File: src/rtl/al422_bam_pkg.sv
// Shared types and constants for the AL422 FIFO to HUB75 BAM panel driver.
package al422_bam_pkg;

    localparam int unsigned COLUMNS_DEF    = 64;
    localparam int unsigned ROW_BITS_DEF   = 5;
    localparam int unsigned BAM_BITS_DEF   = 4;
    localparam int unsigned BASE_TICKS_DEF = 32;

    localparam int unsigned DATA_W   = 8;
    localparam int unsigned RGB_W    = 3;
    localparam int unsigned RGB1_LSB = 0;
    localparam int unsigned RGB2_LSB = 3;

    typedef enum logic [1:0] {
        FRST    = 2'd0,
        SHIFT   = 2'd1,
        LATCH   = 2'd2,
        DISPLAY = 2'd3
    } state_t;

    // Index width for a counter over n values, never narrower than one bit.
    function automatic int unsigned idx_width(input int unsigned n);
        return (n > 1) ? $clog2(n) : 1;
    endfunction

endpackage

File: src/rtl/al422_fifo_bam_driver_if.sv
// FIFO read port and panel connector signals between the driver and the board.
interface al422_fifo_bam_driver_if
    import al422_bam_pkg::*;
#(
    parameter int unsigned ROW_BITS = ROW_BITS_DEF
);
    logic [DATA_W-1:0]   in_data;
    logic                al422_re_out;
    logic                al422_nrst_out;
    logic                led_clk_out;
    logic                led_lat_out;
    logic                led_oe_out;
    logic [ROW_BITS-1:0] led_row;
    logic [RGB_W-1:0]    rgb1;
    logic [RGB_W-1:0]    rgb2;

    modport master (
        input  in_data,
        output al422_re_out,
        output al422_nrst_out,
        output led_clk_out,
        output led_lat_out,
        output led_oe_out,
        output led_row,
        output rgb1,
        output rgb2
    );

    modport slave (
        output in_data,
        input  al422_re_out,
        input  al422_nrst_out,
        input  led_clk_out,
        input  led_lat_out,
        input  led_oe_out,
        input  led_row,
        input  rgb1,
        input  rgb2
    );

endinterface

File: src/rtl/bam_display_timer.sv
// Down-counter for one bitplane display period of BASE_TICKS<<plane cycles.
module bam_display_timer
    import al422_bam_pkg::*;
#(
    parameter  int unsigned BAM_BITS   = BAM_BITS_DEF,
    parameter  int unsigned BASE_TICKS = BASE_TICKS_DEF,
    localparam int unsigned PLANE_W    = idx_width(BAM_BITS)
) (
    input  logic               clk,
    input  logic               rst,
    input  logic               load,
    input  logic [PLANE_W-1:0] plane,
    output logic               done_c
);

    localparam int unsigned MAX_TICKS = BASE_TICKS << (BAM_BITS - 1);
    localparam int unsigned TIMER_W   = $clog2(MAX_TICKS + 1);

    logic [TIMER_W-1:0] cnt;

    // Loaded the cycle before the period starts, so the final cycle sees cnt==1.
    always_ff @(posedge clk) begin
        if (rst) begin
            cnt <= '0;
        end else if (load) begin
            cnt <= TIMER_W'(BASE_TICKS << plane);
        end else if (cnt != '0) begin
            cnt <= cnt - TIMER_W'(1);
        end
    end

    assign done_c = (cnt == TIMER_W'(1));

endmodule

File: src/rtl/al422_fifo_bam_driver.sv
// Reads row-major/bitplane-inner bytes from an AL422 FIFO and scans them onto a
// 1/2**ROW_BITS HUB75 panel with binary angle modulation.
module al422_fifo_bam_driver
    import al422_bam_pkg::*;
#(
    parameter int unsigned COLUMNS    = COLUMNS_DEF,
    parameter int unsigned ROW_BITS   = ROW_BITS_DEF,
    parameter int unsigned BAM_BITS   = BAM_BITS_DEF,
    parameter int unsigned BASE_TICKS = BASE_TICKS_DEF
) (
    input  logic                    in_clk,
    input  logic                    in_nrst,
    al422_fifo_bam_driver_if.master bus
);

    localparam int unsigned COL_W   = idx_width(COLUMNS);
    localparam int unsigned PLANE_W = idx_width(BAM_BITS);

    localparam logic [COL_W-1:0]    LAST_COL   = COL_W'(COLUMNS - 1);
    localparam logic [PLANE_W-1:0]  LAST_PLANE = PLANE_W'(BAM_BITS - 1);
    localparam logic [ROW_BITS-1:0] LAST_ROW   = ROW_BITS'((1 << ROW_BITS) - 1);

    state_t              state, state_d;
    logic                armed;
    logic [COL_W-1:0]    col, col_d;
    logic                phase, phase_d;
    logic [PLANE_W-1:0]  plane, plane_d;
    logic [ROW_BITS-1:0] row, row_d;

    logic re_d, fifo_nrst_d, led_clk_d, lat_d, oe_d;

    logic                re_q, fifo_nrst_q, led_clk_q, lat_q, oe_q;
    logic [ROW_BITS-1:0] led_row_q;
    logic [RGB_W-1:0]    rgb1_q, rgb2_q;

    logic timer_load_c, timer_done_c;

    logic [DATA_W-RGB2_LSB-RGB_W-1:0] unused_in_bits;
    assign unused_in_bits = bus.in_data[DATA_W-1:RGB2_LSB+RGB_W];

    assign timer_load_c = (state == LATCH);

    bam_display_timer #(
        .BAM_BITS   (BAM_BITS),
        .BASE_TICKS (BASE_TICKS)
    ) u_timer (
        .clk    (in_clk),
        .rst    (in_nrst),
        .load   (timer_load_c),
        .plane  (plane),
        .done_c (timer_done_c)
    );

    // State, counters and outputs; outputs are registered from the next state so
    // they always describe the state currently held.
    always_ff @(posedge in_clk) begin
        if (in_nrst) begin
            state       <= FRST;
            armed       <= 1'b0;
            col         <= '0;
            phase       <= 1'b0;
            plane       <= '0;
            row         <= '0;
            re_q        <= 1'b1;
            fifo_nrst_q <= 1'b1;
            led_clk_q   <= 1'b0;
            lat_q       <= 1'b0;
            oe_q        <= 1'b1;
            led_row_q   <= '0;
            rgb1_q      <= '0;
            rgb2_q      <= '0;
        end else begin
            state       <= state_d;
            armed       <= 1'b1;
            col         <= col_d;
            phase       <= phase_d;
            plane       <= plane_d;
            row         <= row_d;
            re_q        <= re_d;
            fifo_nrst_q <= fifo_nrst_d;
            led_clk_q   <= led_clk_d;
            lat_q       <= lat_d;
            oe_q        <= oe_d;
            if (state_d == LATCH) begin
                led_row_q <= row_d;
            end
            // The FIFO word is valid during the read phase and taken as it advances.
            if (state == SHIFT && !phase) begin
                rgb1_q <= bus.in_data[RGB1_LSB +: RGB_W];
                rgb2_q <= bus.in_data[RGB2_LSB +: RGB_W];
            end
        end
    end

    // Next state and counter updates.
    always_comb begin
        state_d = state;
        col_d   = col;
        phase_d = phase;
        plane_d = plane;
        row_d   = row;

        if (!armed) begin
            state_d = FRST;
            col_d   = '0;
            phase_d = 1'b0;
            plane_d = '0;
            row_d   = '0;
        end else begin
            case (state)
                FRST: begin
                    state_d = SHIFT;
                    col_d   = '0;
                    phase_d = 1'b0;
                    plane_d = '0;
                    row_d   = '0;
                end
                SHIFT: begin
                    if (!phase) begin
                        phase_d = 1'b1;
                    end else begin
                        phase_d = 1'b0;
                        if (col == LAST_COL) begin
                            col_d   = '0;
                            state_d = LATCH;
                        end else begin
                            col_d = col + COL_W'(1);
                        end
                    end
                end
                LATCH: begin
                    state_d = DISPLAY;
                end
                DISPLAY: begin
                    if (timer_done_c) begin
                        if (plane != LAST_PLANE) begin
                            plane_d = plane + PLANE_W'(1);
                            state_d = SHIFT;
                        end else if (row != LAST_ROW) begin
                            plane_d = '0;
                            row_d   = row + ROW_BITS'(1);
                            state_d = SHIFT;
                        end else begin
                            plane_d = '0;
                            row_d   = '0;
                            state_d = FRST;
                        end
                    end
                end
                default: begin
                    state_d = FRST;
                end
            endcase
        end
    end

    // Panel and FIFO strobes for the state being entered.
    always_comb begin
        re_d        = 1'b1;
        fifo_nrst_d = 1'b1;
        led_clk_d   = 1'b0;
        lat_d       = 1'b0;
        oe_d        = 1'b1;

        case (state_d)
            FRST: begin
                re_d        = 1'b0;
                fifo_nrst_d = 1'b0;
            end
            SHIFT: begin
                re_d      = phase_d;
                led_clk_d = phase_d;
            end
            LATCH: begin
                lat_d = 1'b1;
            end
            DISPLAY: begin
                oe_d = 1'b0;
            end
            default: begin
                re_d = 1'b1;
            end
        endcase
    end

    assign bus.al422_re_out   = re_q;
    assign bus.al422_nrst_out = fifo_nrst_q;
    assign bus.led_clk_out    = led_clk_q;
    assign bus.led_lat_out    = lat_q;
    assign bus.led_oe_out     = oe_q;
    assign bus.led_row        = led_row_q;
    assign bus.rgb1           = rgb1_q;
    assign bus.rgb2           = rgb2_q;

endmodule

File: src/flat_wrapper.sv
// flat-port wrapper written by rule: the top's interface ports become plain ports
module al422_fifo_bam_driver_flat import al422_bam_pkg::*;
#(
    parameter int unsigned COLUMNS    = COLUMNS_DEF,
    parameter int unsigned ROW_BITS   = ROW_BITS_DEF,
    parameter int unsigned BAM_BITS   = BAM_BITS_DEF,
    parameter int unsigned BASE_TICKS = BASE_TICKS_DEF
)
  (in_clk, in_nrst, bus_in_data, bus_al422_re_out, bus_al422_nrst_out, bus_led_clk_out, bus_led_lat_out, bus_led_oe_out, bus_led_row, bus_rgb1, bus_rgb2);
  al422_fifo_bam_driver_if #(.ROW_BITS(ROW_BITS)) bus_i ();
  input  logic in_clk;
  input  logic in_nrst;
  input wire logic [$bits(bus_i.in_data)-1:0] bus_in_data;
  output wire logic [$bits(bus_i.al422_re_out)-1:0] bus_al422_re_out;
  output wire logic [$bits(bus_i.al422_nrst_out)-1:0] bus_al422_nrst_out;
  output wire logic [$bits(bus_i.led_clk_out)-1:0] bus_led_clk_out;
  output wire logic [$bits(bus_i.led_lat_out)-1:0] bus_led_lat_out;
  output wire logic [$bits(bus_i.led_oe_out)-1:0] bus_led_oe_out;
  output wire logic [$bits(bus_i.led_row)-1:0] bus_led_row;
  output wire logic [$bits(bus_i.rgb1)-1:0] bus_rgb1;
  output wire logic [$bits(bus_i.rgb2)-1:0] bus_rgb2;
  assign bus_i.in_data = bus_in_data;
  assign bus_al422_re_out = bus_i.al422_re_out;
  assign bus_al422_nrst_out = bus_i.al422_nrst_out;
  assign bus_led_clk_out = bus_i.led_clk_out;
  assign bus_led_lat_out = bus_i.led_lat_out;
  assign bus_led_oe_out = bus_i.led_oe_out;
  assign bus_led_row = bus_i.led_row;
  assign bus_rgb1 = bus_i.rgb1;
  assign bus_rgb2 = bus_i.rgb2;
  al422_fifo_bam_driver #(.COLUMNS(COLUMNS), .ROW_BITS(ROW_BITS), .BAM_BITS(BAM_BITS), .BASE_TICKS(BASE_TICKS)) u_core (.in_clk(in_clk), .in_nrst(in_nrst), .bus(bus_i));
endmodule
File: config.mk
export PLATFORM = asap7
export DESIGN_NAME = al422_fifo_bam_driver_flat
export DESIGN_NICKNAME = d
export VERILOG_FILES = /design/src/rtl/al422_bam_pkg.sv /design/src/rtl/al422_fifo_bam_driver_if.sv /design/src/rtl/bam_display_timer.sv /design/src/rtl/al422_fifo_bam_driver.sv /design/src/flat_wrapper.sv
export SDC_FILE = /design/constraint.sdc
export NUM_CORES = 1
export LEC_CHECK = 0
export ABC_AREA = 1
export BUFFER_PORTS_ARGS = -buffer_cell BUFx2_ASAP7_75t_R
export CAP_MARGIN = 20
export CORE_UTILIZATION = 36
export CORNER = WC
export DETAILED_ROUTE_END_ITERATION = 8
export PLACE_DENSITY = 0.65
export SYNTH_ARGS = -nofsm -noshare
export SYNTH_HDL_FRONTEND = slang
export SYNTH_SLANG_ARGS = --single-unit
File: constraint.sdc
# times in ps, capacitances in fF
create_clock -name in_clk -period 369 [get_ports in_clk]
set_input_delay 36.9 -clock in_clk [delete_from_list [all_inputs] [get_ports in_clk]]
set_output_delay 36.9 -clock in_clk [all_outputs]
set_load 1 [all_outputs]
### Yosys cells after proc, flatten, opt, wreduce, memory -nomap -nowiden

Cells that the tools add are included.
W data, S select, Z words.

* $add $sub $neg: 4
* multipliers: 0
* divide/modulo/power cells: 0
* $lt $le $gt $ge: 0
* eq/ne operators: 12
* shift-type cells: 1
* multiplexer cells: 28
* bitwise operators: 2
* reductions and logical operators: 12

Operator list (count)
* $mux W5: 4
* $mux W9: 2
* $mux W2: 7
* $mux W6: 2
* $pmux W6 S2: 1
* $pmux W5 S2: 1
* $eq A9 B1 Y1 const B: 1
* $reduce_bool A9 Y1: 1
* $shl A6 B2 Y9 const A: 1
* $sub A9 B1 Y9 const B: 1
* $eq A2 B2 Y1 const B: 4
* $pmux W2 S4: 1
* $mux W1: 7
* $add A6 B1 Y6 const B: 1
* $eq A6 B6 Y1 const B: 1
* $reduce_bool A2 Y1: 3
* $add A5 B1 Y5 const B: 1
* $ne A5 B5 Y1 const B: 1
* $eq A2 B1 Y1 const B: 2
* $logic_not A2 Y1: 2
* $ne A2 B1 Y1 const B: 2
* $pmux W1 S2: 2
* $pmux W2 S2: 1
* $reduce_and A2 Y1: 2
* other kinds (6): 8

* flip-flop bits (word level): 42
* bits in latches: 0
* bits in writable memories: 0
* bits in read-only memories: 0
* input bits: 10
* output and inout port bits: 16
* logic and storage cells: 74
* memories: 0

### Logic depth before layout (Yosys ltp)

Gate-level depths: netlist of run 1.

* depth after elaboration: 9
* depth in mapped cells: 10
* mapped depth without buffers: 9

### By module

From an unflattened synthesis of run 1, not the netlist that was laid out.

* cell total of the unflattened synthesis: 267
* area, all modules: 32.936 µm²

Modules (own cells, without submodules)
* al422_fifo_bam_driver: instances 1, cells an instance 203, area each 24.859 µm², sequential area each 9.623 µm²
* bam_display_timer: instances 1, cells an instance 64, area each 8.077 µm², sequential area each 2.624 µm²

### Worst setup path before layout of run 1

OpenSTA, ideal clock, no wires.

* path type: flip-flop to flip-flop
* from: reg u_core.u_timer.cnt[2]
* to: reg u_core.led_row_q[4] (netlist: u_core.bus.led_row[4])
* setup time: 30.0 ps
* arrival time: 381.8 ps
* required time: 339.0 ps
* slack: -42.9 ps
* stages on the path, launching flop included: 9
* buffers on the path: 0
* period minus slack after synthesis: 411.9 ps
* path through: DFFHQNx1 -> NAND2x2 -> NOR3x2 -> NAND2x2 -> AOI21x1 -> AOI21x1 -> OAI21x1 -> AND2x2 -> NOR2x2

* word-level cells in the longest chain between the ends: 5
* elaborated cells on any way between the ends: 8
* those cells by class: eq/ne (2); mux (6)

RTL lines
* start: declaration: line bam_display_timer.sv:19 `logic [TIMER_W-1:0] cnt;`
* start signal: assignment: line bam_display_timer.sv:26 `cnt <= TIMER_W'(BASE_TICKS << plane);`
* start signal: assignment: line bam_display_timer.sv:28 `cnt <= cnt - TIMER_W'(1);`
* $eq A9 B1 Y1 *: line bam_display_timer.sv:32 `assign done_c = (cnt == TIMER_W'(1));`
* $mux W2: line al422_fifo_bam_driver.sv:135 `if (timer_done_c) begin`
* $pmux W2 S4: line al422_fifo_bam_driver.sv:110 `case (state)`
* $mux W2: line al422_fifo_bam_driver.sv:103 `if (!armed) begin`
* $eq A2 B2 Y1: line al422_fifo_bam_driver.sv:84 `if (state_d == LATCH) begin`
* end signal: assignment: line al422_fifo_bam_driver.sv:85 `led_row_q <= row_d;`
* end: declaration: line al422_fifo_bam_driver.sv:33 `logic [ROW_BITS-1:0] led_row_q;`

Every way passes the cells marked *; elsewhere a longest branch is shown, timed or not.
A chain may end at the register's enable or synchronous reset.

### Final worst setup path of run 1

* from: reg u_core.u_timer.cnt[5]
* to: reg u_core.led_row_q[1] (netlist: u_core.bus.led_row[1])

The elaborated chain is that of the path after synthesis.

==> results of run 1 <==
[layout make-up]
type	instances	area (um2)	area share, %
clock inverters	2	0.1458	0.3484
multi-input cells	152	17.32	41.39
clock buffers	6	0.4811	1.150
well taps	68	1.983	4.739
repair buffers	95	7.217	17.25
flip-flops and latches	42	12.25	29.27
inverters	53	2.449	5.854
[stage by stage]
step	setup slack, ps	power [uW]	cells	hold WS [ps]
2_1_floorplan	-40.03	247.0	258	32.07
3_3_place_gp	-21.54	271.6	388	78.43
3_5_place_dp	-32.57	272.3	388	78.11
4_1_cts	-30.34	325.0	408	1.304
5_1_grt	-45.98	343.1	418	19.75
6_report	-31.54	329.4	418	21.72
[critical path: stages (launching register included)]
cell and delay [ps]:
DFFHQNx1 105, NAND2x2 36, NOR3x2 32, NAND3x1 35
NOR3x1 31, OAI21x1 53, BUFx3 46, OAI21x1 20
NOR2x2 16
[how the worst min path moves through the flow]
stage                              start            endpoint  cells after the start
final                            in_nrst     u_core.state[0]                      4
after global routing             in_nrst     u_core.state[0]                      4
after CTS                 bus_in_data[2]  u_core.bus.rgb1[2]                      3
after detailed placement         in_nrst     u_core.state[0]                      2
after global placement           in_nrst     u_core.state[0]                      2
after floorplan                  in_nrst     u_core.state[0]                      1
[metal layers]
layer | vias up | GRT usage (%) | wire (um)
M7 | - | 0 | 0
M6 | 0 | 0 | 0
M5 | 0 | 1.741 | 17
M4 | 17 | 1.984 | 30
M3 | 57 | 9.984 | 251
M2 | 1166 | 11.47 | 226
M1 | 988 | - | -
[kinds of logic (layout without fill, tap and decap cells)]
group | Yosys count | count (layout)
AND/OR/NAND/NOR | 89 | 89
buffers and inverters | 64 | 156
flip-flops | 42 | 42
AO/OA/AOI/OAI | 62 | 62
XOR/XNOR | 1 | 1
[power by group through the flow]
| stage | sequential (uW) | clock [uW] | combinational, uW |
|---|---|---|---|
| after floorplan | 141 | 0 | 106 |
| after global placement | 138 | 0 | 134 |
| after detailed placement | 138 | 0 | 134 |
| after CTS | 133 | 53.1 | 138 |
| after global routing | 134 | 56.6 | 152 |
| final | 133 | 52.4 | 144 |
[cells in the mapped netlist]
library cell	number	area share, %
INVx1	50	6.8
DFFHQNx1	42	38
AND2x2	22	6.0
OA21x2	21	6.6
NOR2x1	18	4.9
NAND2x1	11	3.0
AO21x1	10	2.7
AOI21x1	9	3.3
NOR2x2	9	4.1
OAI21x1	9	3.3
AND3x1	7	1.9
OA211x2	7	2.5
BUFx3	6	1.6
NAND2x2	5	2.3
NAND3x1	5	2.5
NOR3x1	4	2.0
BUFx2	3	0.68
INVx2	3	0.54
OR3x1	3	0.81
AND4x1	2	0.63
AO22x1	2	0.81
NOR3x2	2	1.8
AO21x2	1	0.32
AOI211x1	1	0.54
AOI22x1	1	0.45
BUFx4f	1	0.36
BUFx6f	1	0.45
OAI22x1	1	0.45
OR4x1	1	0.32
XOR2x2	1	0.50
[cells in the final DEF (no fill, tap or decap), types with 2 or more instances in the layout]
cell type	n
NOR3x1	3
NAND2x1	9
AND3x1	6
NOR3x2	3
OR3x1	3
OA211x2	7
AO21x1	10
OAI21x1	9
NOR2x1	16
NAND2x2	7
INVx1	45
AOI21x1	9
NOR2x2	11
INVx2	7
BUFx3	10
INVx3	3
AND2x2	21
NAND3x1	4
BUFx6f	2
BUFx2	88
OA21x2	21
DFFHQNx1	42
AO22x1	2
[state kept, by name (all words and copies together) (netlist names), 2 cells and up]
| signal | cells |
|---|---|
| u_core.u_timer.cnt | 9 |
| u_core.row | 5 |
| u_core.bus.rgb2 | 3 |
| u_core.state | 2 |
| u_core.bus.rgb1 | 3 |
| u_core.plane | 2 |
| u_core.col | 6 |
| u_core.bus.led_row | 5 |
[repair_timing]
action | in CTS | in global routing
cloned | 0 | 0
hold buffers | 8 | 6
endpoints found under the setup margin | 22 | 26
resized for setup | 15 | 7
pin swaps | 19 | 6
endpoints found under the hold margin | 7 | 6
setup buffers | 4 | 4
==> impl_metrics.ini, run 1 <==
[outcome]
status = finished with violations
violations = setup timing

[pwr]
power.internal_uw = 215.8
power_density_nw_per_um2 = 7871
netSwitchingFraction_pct = 34.32
p_seq_share_pct = 40.5
ir_drop_mv = 2.701
pwr-share-clk_pct = 15.9
switchingPower_uw = 113.0
power_frac_comb_pct = 43.6
p_leak_uw = 0.5521

[critical_path]
cp-endpoint = u_core.bus.led_row[1]
worst-path-max-fanout = 7
ff2ff_path_depth = 8
reg2reg_from = u_core.u_timer.cnt[5]
reg2reg_to = u_core.bus.led_row[1]
worst-setup-path-type = reg2reg
r2r_setup_slack_ps = -32
arrival_ps = 461
end_kind = register
crit_start = u_core.u_timer.cnt[5]
crit_required_ps = 429
cp-start-kind = register

[grt]
grt_pass1_wl_um = 916
track_usage_pct = 5.152
grt_max_degree = 18
grt_overflow_total = 0
grt_pass1_vias = 2224

[logic_synthesis]
synth_area_um2 = 32.25
synth_xor_area_share_pct = 0.4973
yosys.area_share.simple_pct = 30.11
yosysWarnings = 1
synth_comb_area_leader = simple AND/OR/NAND/NOR gates
ys_types = 30
yosysSeqAreaShare_pct = 37.97
synth_nets = 268
synth-seq-cells = 42
syn_inst = 258
synth-compound-area-share_pct = 20.98
synth_area_per_cell_um2 = 0.1250
synth_fa_ha_area_share_pct = 0

[timing]
period_share_pct = 108.5
finClkSkew_ps = 9.382
fmax_mhz = 2497
final.setup.worst_slack_ps = -31.54
maxSlewViolCount = 0
period_minus_slack_ps = 400.5
tns_ps = -218.6
slew_headroom_pct = 72.26
hold_violations = 0
setup_violations = 11
grt_setup_unrepaired = yes
max_slew.worst_pin.slew_ps = 88.76

[drt]
drtIter0Drc = 25
viasPerCell = 5.330
dr.pass1.iters = 2
avgRoutedWirePerCell_um = 1.254
wl_um = 524
vias = 2228
antenna_left = 0
drcViolationCount = 0

[finish]
diodes = 0
postLayoutCellArea_um2 = 41.84
fill_cells = 464
final_core_util_pct = 48.51
drive_gt1_share_pct = 53.43
nNetsFinal = 359
areaGrowthSynthToFinish_pct = 29.75

[die]
row_count = 34
fp.dieW_um = 11.46
die-area_um2 = 131.4
start_util_pct = 37.39
core_area_um2 = 86.26
ioPinCount = 26
fp.dieH_um = 11.46

[place]
gp_congestion = 0.5114
place_area_um2 = 38.70
io_buffers = 23
hpwlAfterDp_um = 402.9

[run]
drv_cap = 0

[clock_network]
clock_sinks = 42
clock_path_buffers = 2
clockRootBuffer = BUFx2
cts_tree = done
cts-buffers-inserted = 5
h-tree-depth = 2
clk_latency_ps = 83
clkTransAtPathRegs_ps = 64

[hold_path]
holdCritPathClass = in2reg
No activity file was read; power rests on OpenSTA's default activity.
==> run 2, diff against run 1 <==
- CORE_UTILIZATION: 36 -> 53
- PLACE_DENSITY: 0.65 -> 0.84
==> run 2 against run 1 <==
  * The flow still finishes with violations (setup timing)
  * Non-clock buffer count shrank 7
  * Global-route usage grew 2.0 points
  * Fmax up 1.0%
  * Sequential power hardly changed
  * Clock power fell by 1%
  * Clock skew shrank 0.33 ps
  * Utilization increased by 22 points
  * Worst setup slack improved by 4.0 ps
  * Hold slack got worse by 16 ps
  * Final area shrank 1.5%
  * Via count is 3.6% higher
  * First-iteration DRC count is 44% lower
  * Critical path type unchanged
  * Critical endpoint is now u_core.bus.led_row[0]
  * Largest power group unchanged
  * Highest routed layer unchanged
==> impl_metrics.ini, run 2 (synthesis gave the netlist of run 1 again) <==
[pwr]
power_frac_comb_pct = 44.8
power_density_nw_per_um2 = 8157
p_seq_share_pct = 39.8
power.internal_uw = 219.0
total_power_uw = 336.2
pwr-share-clk_pct = 15.4
p_leak_uw = 0.5528
netSwitchingFraction_pct = 34.68
switchingPower_uw = 116.6
ir_drop_mv = 1.923

[die]
fp.dieW_um = 9.800
die-area_um2 = 96.04
row_count = 28
start_util_pct = 55.25
core_area_um2 = 58.38
ioPinCount = 26
fp.dieH_um = 9.800

[clock_network]
clock_path_buffers = 2
clk_latency_ps = 83
clkTransAtPathRegs_ps = 61
clock_sinks = 42
cts_tree = done
cts-buffers-inserted = 5
clockRootBuffer = BUFx2
h-tree-depth = 2

[timing]
setup_violations = 17
finClkSkew_ps = 9.048
fmax_mhz = 2522
grt_setup_unrepaired = yes
max_slew.worst_pin.slew_ps = 92.41
slew_headroom_pct = 71.12
period_minus_slack_ps = 396.6
maxSlewViolCount = 0
period_share_pct = 107.5
hold_violations = 0
final.setup.worst_slack_ps = -27.58

[critical_path]
cp_cell_sequence = NAND2x2 > NOR3x2 > NAND2x2 > AOI21x1 > AOI21x1 > OAI21x1 > BUFx3 > OAI21x1 > NOR2x2
crit_required_ps = 453
cp-start-kind = register
cp_slowest_cell = DFFHQNx1
arrival_ps = 480
worst-path-max-fanout = 8
critPathMaxStageDelay_ps = 108
worst-setup-path-type = reg2reg
end_kind = register

[outcome]
violations = setup timing
status = finished with violations

[finish]
areaGrowthSynthToFinish_pct = 27.80
drive_gt1_share_pct = 52.77
layout_common_cells = BUFx2 (77), INVx1 (45), DFFHQNx1 (42)
diodes = 0
largest_reg_flops = 9
nNetsFinal = 352
postLayoutCellArea_um2 = 41.22
largestRegisters = u_core.u_timer.cnt: 9 flops, u_core.col: 6 flops
largest_register = u_core.u_timer.cnt
final_common_cell = BUFx2

[place]
gp_congestion = 0.5489
io_buffers = 23
place_area_um2 = 38.04
hpwlAfterDp_um = 397

[drt]
drcViolationCount = 0
antenna_left = 0
dr.pass1.iters = 2
avgRoutedWirePerCell_um = 1.401
drtIter0Drc = 14
vias = 2309
wl_um = 559
viasPerCell = 5.787

[grt]
grt_pass1_wl_um = 915
grt_max_degree = 20
track_usage_pct = 7.123
grt_overflow_total = 0
grt_pass1_vias = 2246

[run]
drv_cap = 0

[hold_path]
holdCritPathClass = in2reg
[run 2: changes by cell type in the layout (fill, tap and decap cells not counted), sizes merged]
cell and change:
BUF -7
[run 2: what timing repair did]
action,4_1_cts,5_1_grt
gates resized for setup,13,14
endpoints found under the hold margin,7,0
endpoints found under the setup margin,26,27
pin swaps,15,14
setup buffers,7,5
hold buffers,8,0
[run 2: power by group through the flow]
stage,combinational (uW),sequential [uW],clock [uW]
6_report,151,134,51.7
5_1_grt,159,135,55.1
4_1_cts,152,134,51.9
3_5_place_dp,135,139,0
3_3_place_gp,132,138,0
2_1_floorplan,106,141,0
[run 2: final cells by class]
cell class	instances	area, um2
multi-input combinational	152	17.45
tap	56	1.633
timing repair buffer	88	6.823
clock inverter	2	0.1458
inverter	53	2.435
fill	273	17.16
sequential	42	12.25
clock buffer	6	0.4811
[run 2: worst paths after layout]
kind	start	to	slack, ps	cells past startpoint
setup reg to reg	u_core.u_timer.cnt[3]	u_core.bus.led_row[0]	-28	9
setup / recovery	u_core.u_timer.cnt[3]	u_core.bus.led_row[0]	-28	9
hold reg to reg	u_core.bus.led_row[3]	u_core.bus.led_row[3]	104	2
hold / removal	bus_in_data[0]	u_core.bus.rgb1[0]	6	3
[run 2: layer usage]
metal	vias up	global-route usage (%)	routed length (um)
M1	973	-	-
M2	1231	13.96	207
M3	83	15.68	302
M4	22	1.927	28
M5	0	2.795	20
M6	0	0	0
M7	-	0	0
[run 2: worst max-delay path: cells and delay by family (launching register included)]
kind | cells | cell delay [ps]
AOI/OAI and AO/OA | 4 | 125
buffers and inverters | 1 | 43
DFF | 1 | 108
and+or+nand+nor | 4 | 119
[run 2: through the flow]
stage,hold WS (ps),setup TNS [ps],setup slack (ps),util (%),cells
detailed placement,75.15,-225.8,-28.95,65.16,372
CTS,4.652,-248.6,-28.49,69.33,395
global placement,74.77,-158.3,-22.37,65.16,372
floorplan,32.07,-292.7,-40.03,-,258
global route,-0.2453,-508.2,-46.88,70.60,399
finish,6.035,-220.7,-27.58,70.60,399
==> run 3, diff against run 2 <==
- SETUP_SLACK_MARGIN: unset -> 5.0
==> run 3 against run 2 <==
  * The flow still finishes with violations (setup timing)
  * Non-clock buffer count is 16 higher
  * Global-route usage is 0.25 points higher
  * Combinational power is 7% higher
  * Largest cell class unchanged
  * Highest routed layer unchanged
==> impl_metrics.ini, run 3 (synthesis gave the netlist of run 1 again) <==
[hold_path]
holdCritPathClass = in2reg

[critical_path]
worst-setup-path-type = reg2reg
arrival_ps = 464
cp.buffers_inverters = 3
critPathMaxStageDelay_ps = 98
cp_slowest_cell = DFFHQNx1
cp_cell_sequence = BUFx6f > NOR2x2 > AND3x1 > INVx2 > NOR2x2 > BUFx6f > AOI22x1 > NOR2x1 > OAI21x1 > NOR2x2
path_delay_family = simple AND/OR/NAND/NOR gates
cp-start-kind = register
worst-path-max-fanout = 6
cpMostUsedCell = NOR2x2
end_kind = register
crit_required_ps = 433

[place]
place_area_um2 = 38.05
io_buffers = 23
dp.cells = 371
gp_congestion = 0.5659
place_ws_ps = -42.97
hpwlAfterDp_um = 393

[grt]
grt_pass1_vias = 2280
grt-busiest-layer = M3
grt_max_degree = 22
grt_overflow_total = 0
grt_use_m2_pct = 14.93
m3_usage_pct = 15.42
track_usage_pct = 7.373
m4_usage_pct = 1.927
grt_pass1_wl_um = 934

[clock_network]
h-tree-depth = 2
cts-buffers-inserted = 5
clk_latency_ps = 88
clockRootBuffer = BUFx2
cts_tree = done
clock_path_buffers = 2
clkTransAtPathRegs_ps = 74
clock_sinks = 42

[finish]
areaGrowthSynthToFinish_pct = 32.96
largestRegisters = u_core.u_timer.cnt: 9 flops, u_core.col: 6 flops
postLayoutCellArea_um2 = 42.88
largest_register = u_core.u_timer.cnt
diodes = 0
fill_cells = 228
layout_common_cells = BUFx2 (89), INVx1 (42), DFFHQNx1 (42)
largest_reg_flops = 9
nNetsFinal = 369
stdcell_count = 416
drive_gt1_share_pct = 55.83
final_common_cell = BUFx2

[pwr]
ir_drop_mv = 2.508
p_leak_uw = 0.5807
power_density_nw_per_um2 = 8227
total_power_uw = 352.8

[drt]
antenna_left = 0
avgRoutedWirePerCell_um = 1.435
wl_um = 597
dr.pass1.iters = 4
viasPerCell = 5.834
drcViolationCount = 0
drtIter0Drc = 17
vias = 2427

[timing]
fmax_mhz = 2499
final.setup.worst_slack_ps = -31.22
period_minus_slack_ps = 400.2
hold_violations = 0
maxSlewViolCount = 0
period_share_pct = 108.5
slew_headroom_pct = 76.15
setup_violations = 18
grt_setup_unrepaired = yes
max_slew.worst_pin.slew_ps = 76.32
finClkSkew_ps = 10.64

[die]
ioPinCount = 26
fp.dieH_um = 9.800
start_util_pct = 55.25
fp.dieW_um = 9.800
row_count = 28
die-area_um2 = 96.04
core_area_um2 = 58.38

[outcome]
status = finished with violations
violations = setup timing

[run]
drv_cap = 0
-- run 3: worst reg2reg max path, delay by kind of cell (launching register included) --
family / cells / stage delay, ps
flip-flops: 1 / 98
buffers and inverters: 3 / 91
AO/OA/AOI/OAI: 2 / 43
AND/OR/NAND/NOR: 5 / 144
-- run 3: cell type report --
cell class	instances	area (um2)	share of cell area [%]
clock buffer	5	0.3645	0.8501
clock inverter	3	0.5540	1.292
inverter	53	2.508	5.848
multi-input combinational	153	17.44	40.67
sequential	42	12.25	28.56
tap	56	1.633	3.808
timing repair buffer	104	8.136	18.97
-- run 3: per-layer routing --
layer	up-vias	wire (um)
M1	1011	-
M2	1277	218
M3	107	316
M4	32	37
M5	0	25
M6	0	0
M7	-	0
-- run 3: path summary, 6_finish.rpt --
check / from / end / slack (ps) / cells past startpoint
max: u_core.state[1] / u_core.bus.led_row[3] / -31 / 10
min reg2reg: u_core.bus.led_row[3] / u_core.bus.led_row[3] / 102 / 2
max reg2reg: u_core.state[1] / u_core.bus.led_row[3] / -31 / 10
min: in_nrst / u_core.state[0] / 15 / 4
-- run 3: stage by stage --
step / utilization (%) / TNS [ps] / hold WS, ps
floorplan: - / -298.4 / 32.07
CTS: 70.33 / -276.9 / 13.39
global placement: 65.18 / -180.6 / 76.26
detailed placement: 65.18 / -249.8 / 77.35
finish: 73.45 / -276.8 / 15.31
global route: 73.45 / -530.7 / 11.34
-- run 3: power breakdown --
group	switching, uW	internal [uW]
registers	8.96	124
logic	74.8	86.3
clock network	41.5	16.4
total	125	227
-- run 3: what timing repair did --
action	4_1_cts	5_1_grt
pin swaps	9	18
setup buffers	8	15
hold buffers	14	0
setup endpoints to repair	28	31
hold endpoints to repair	8	0
gates resized for setup	13	21
gates cloned	1	0
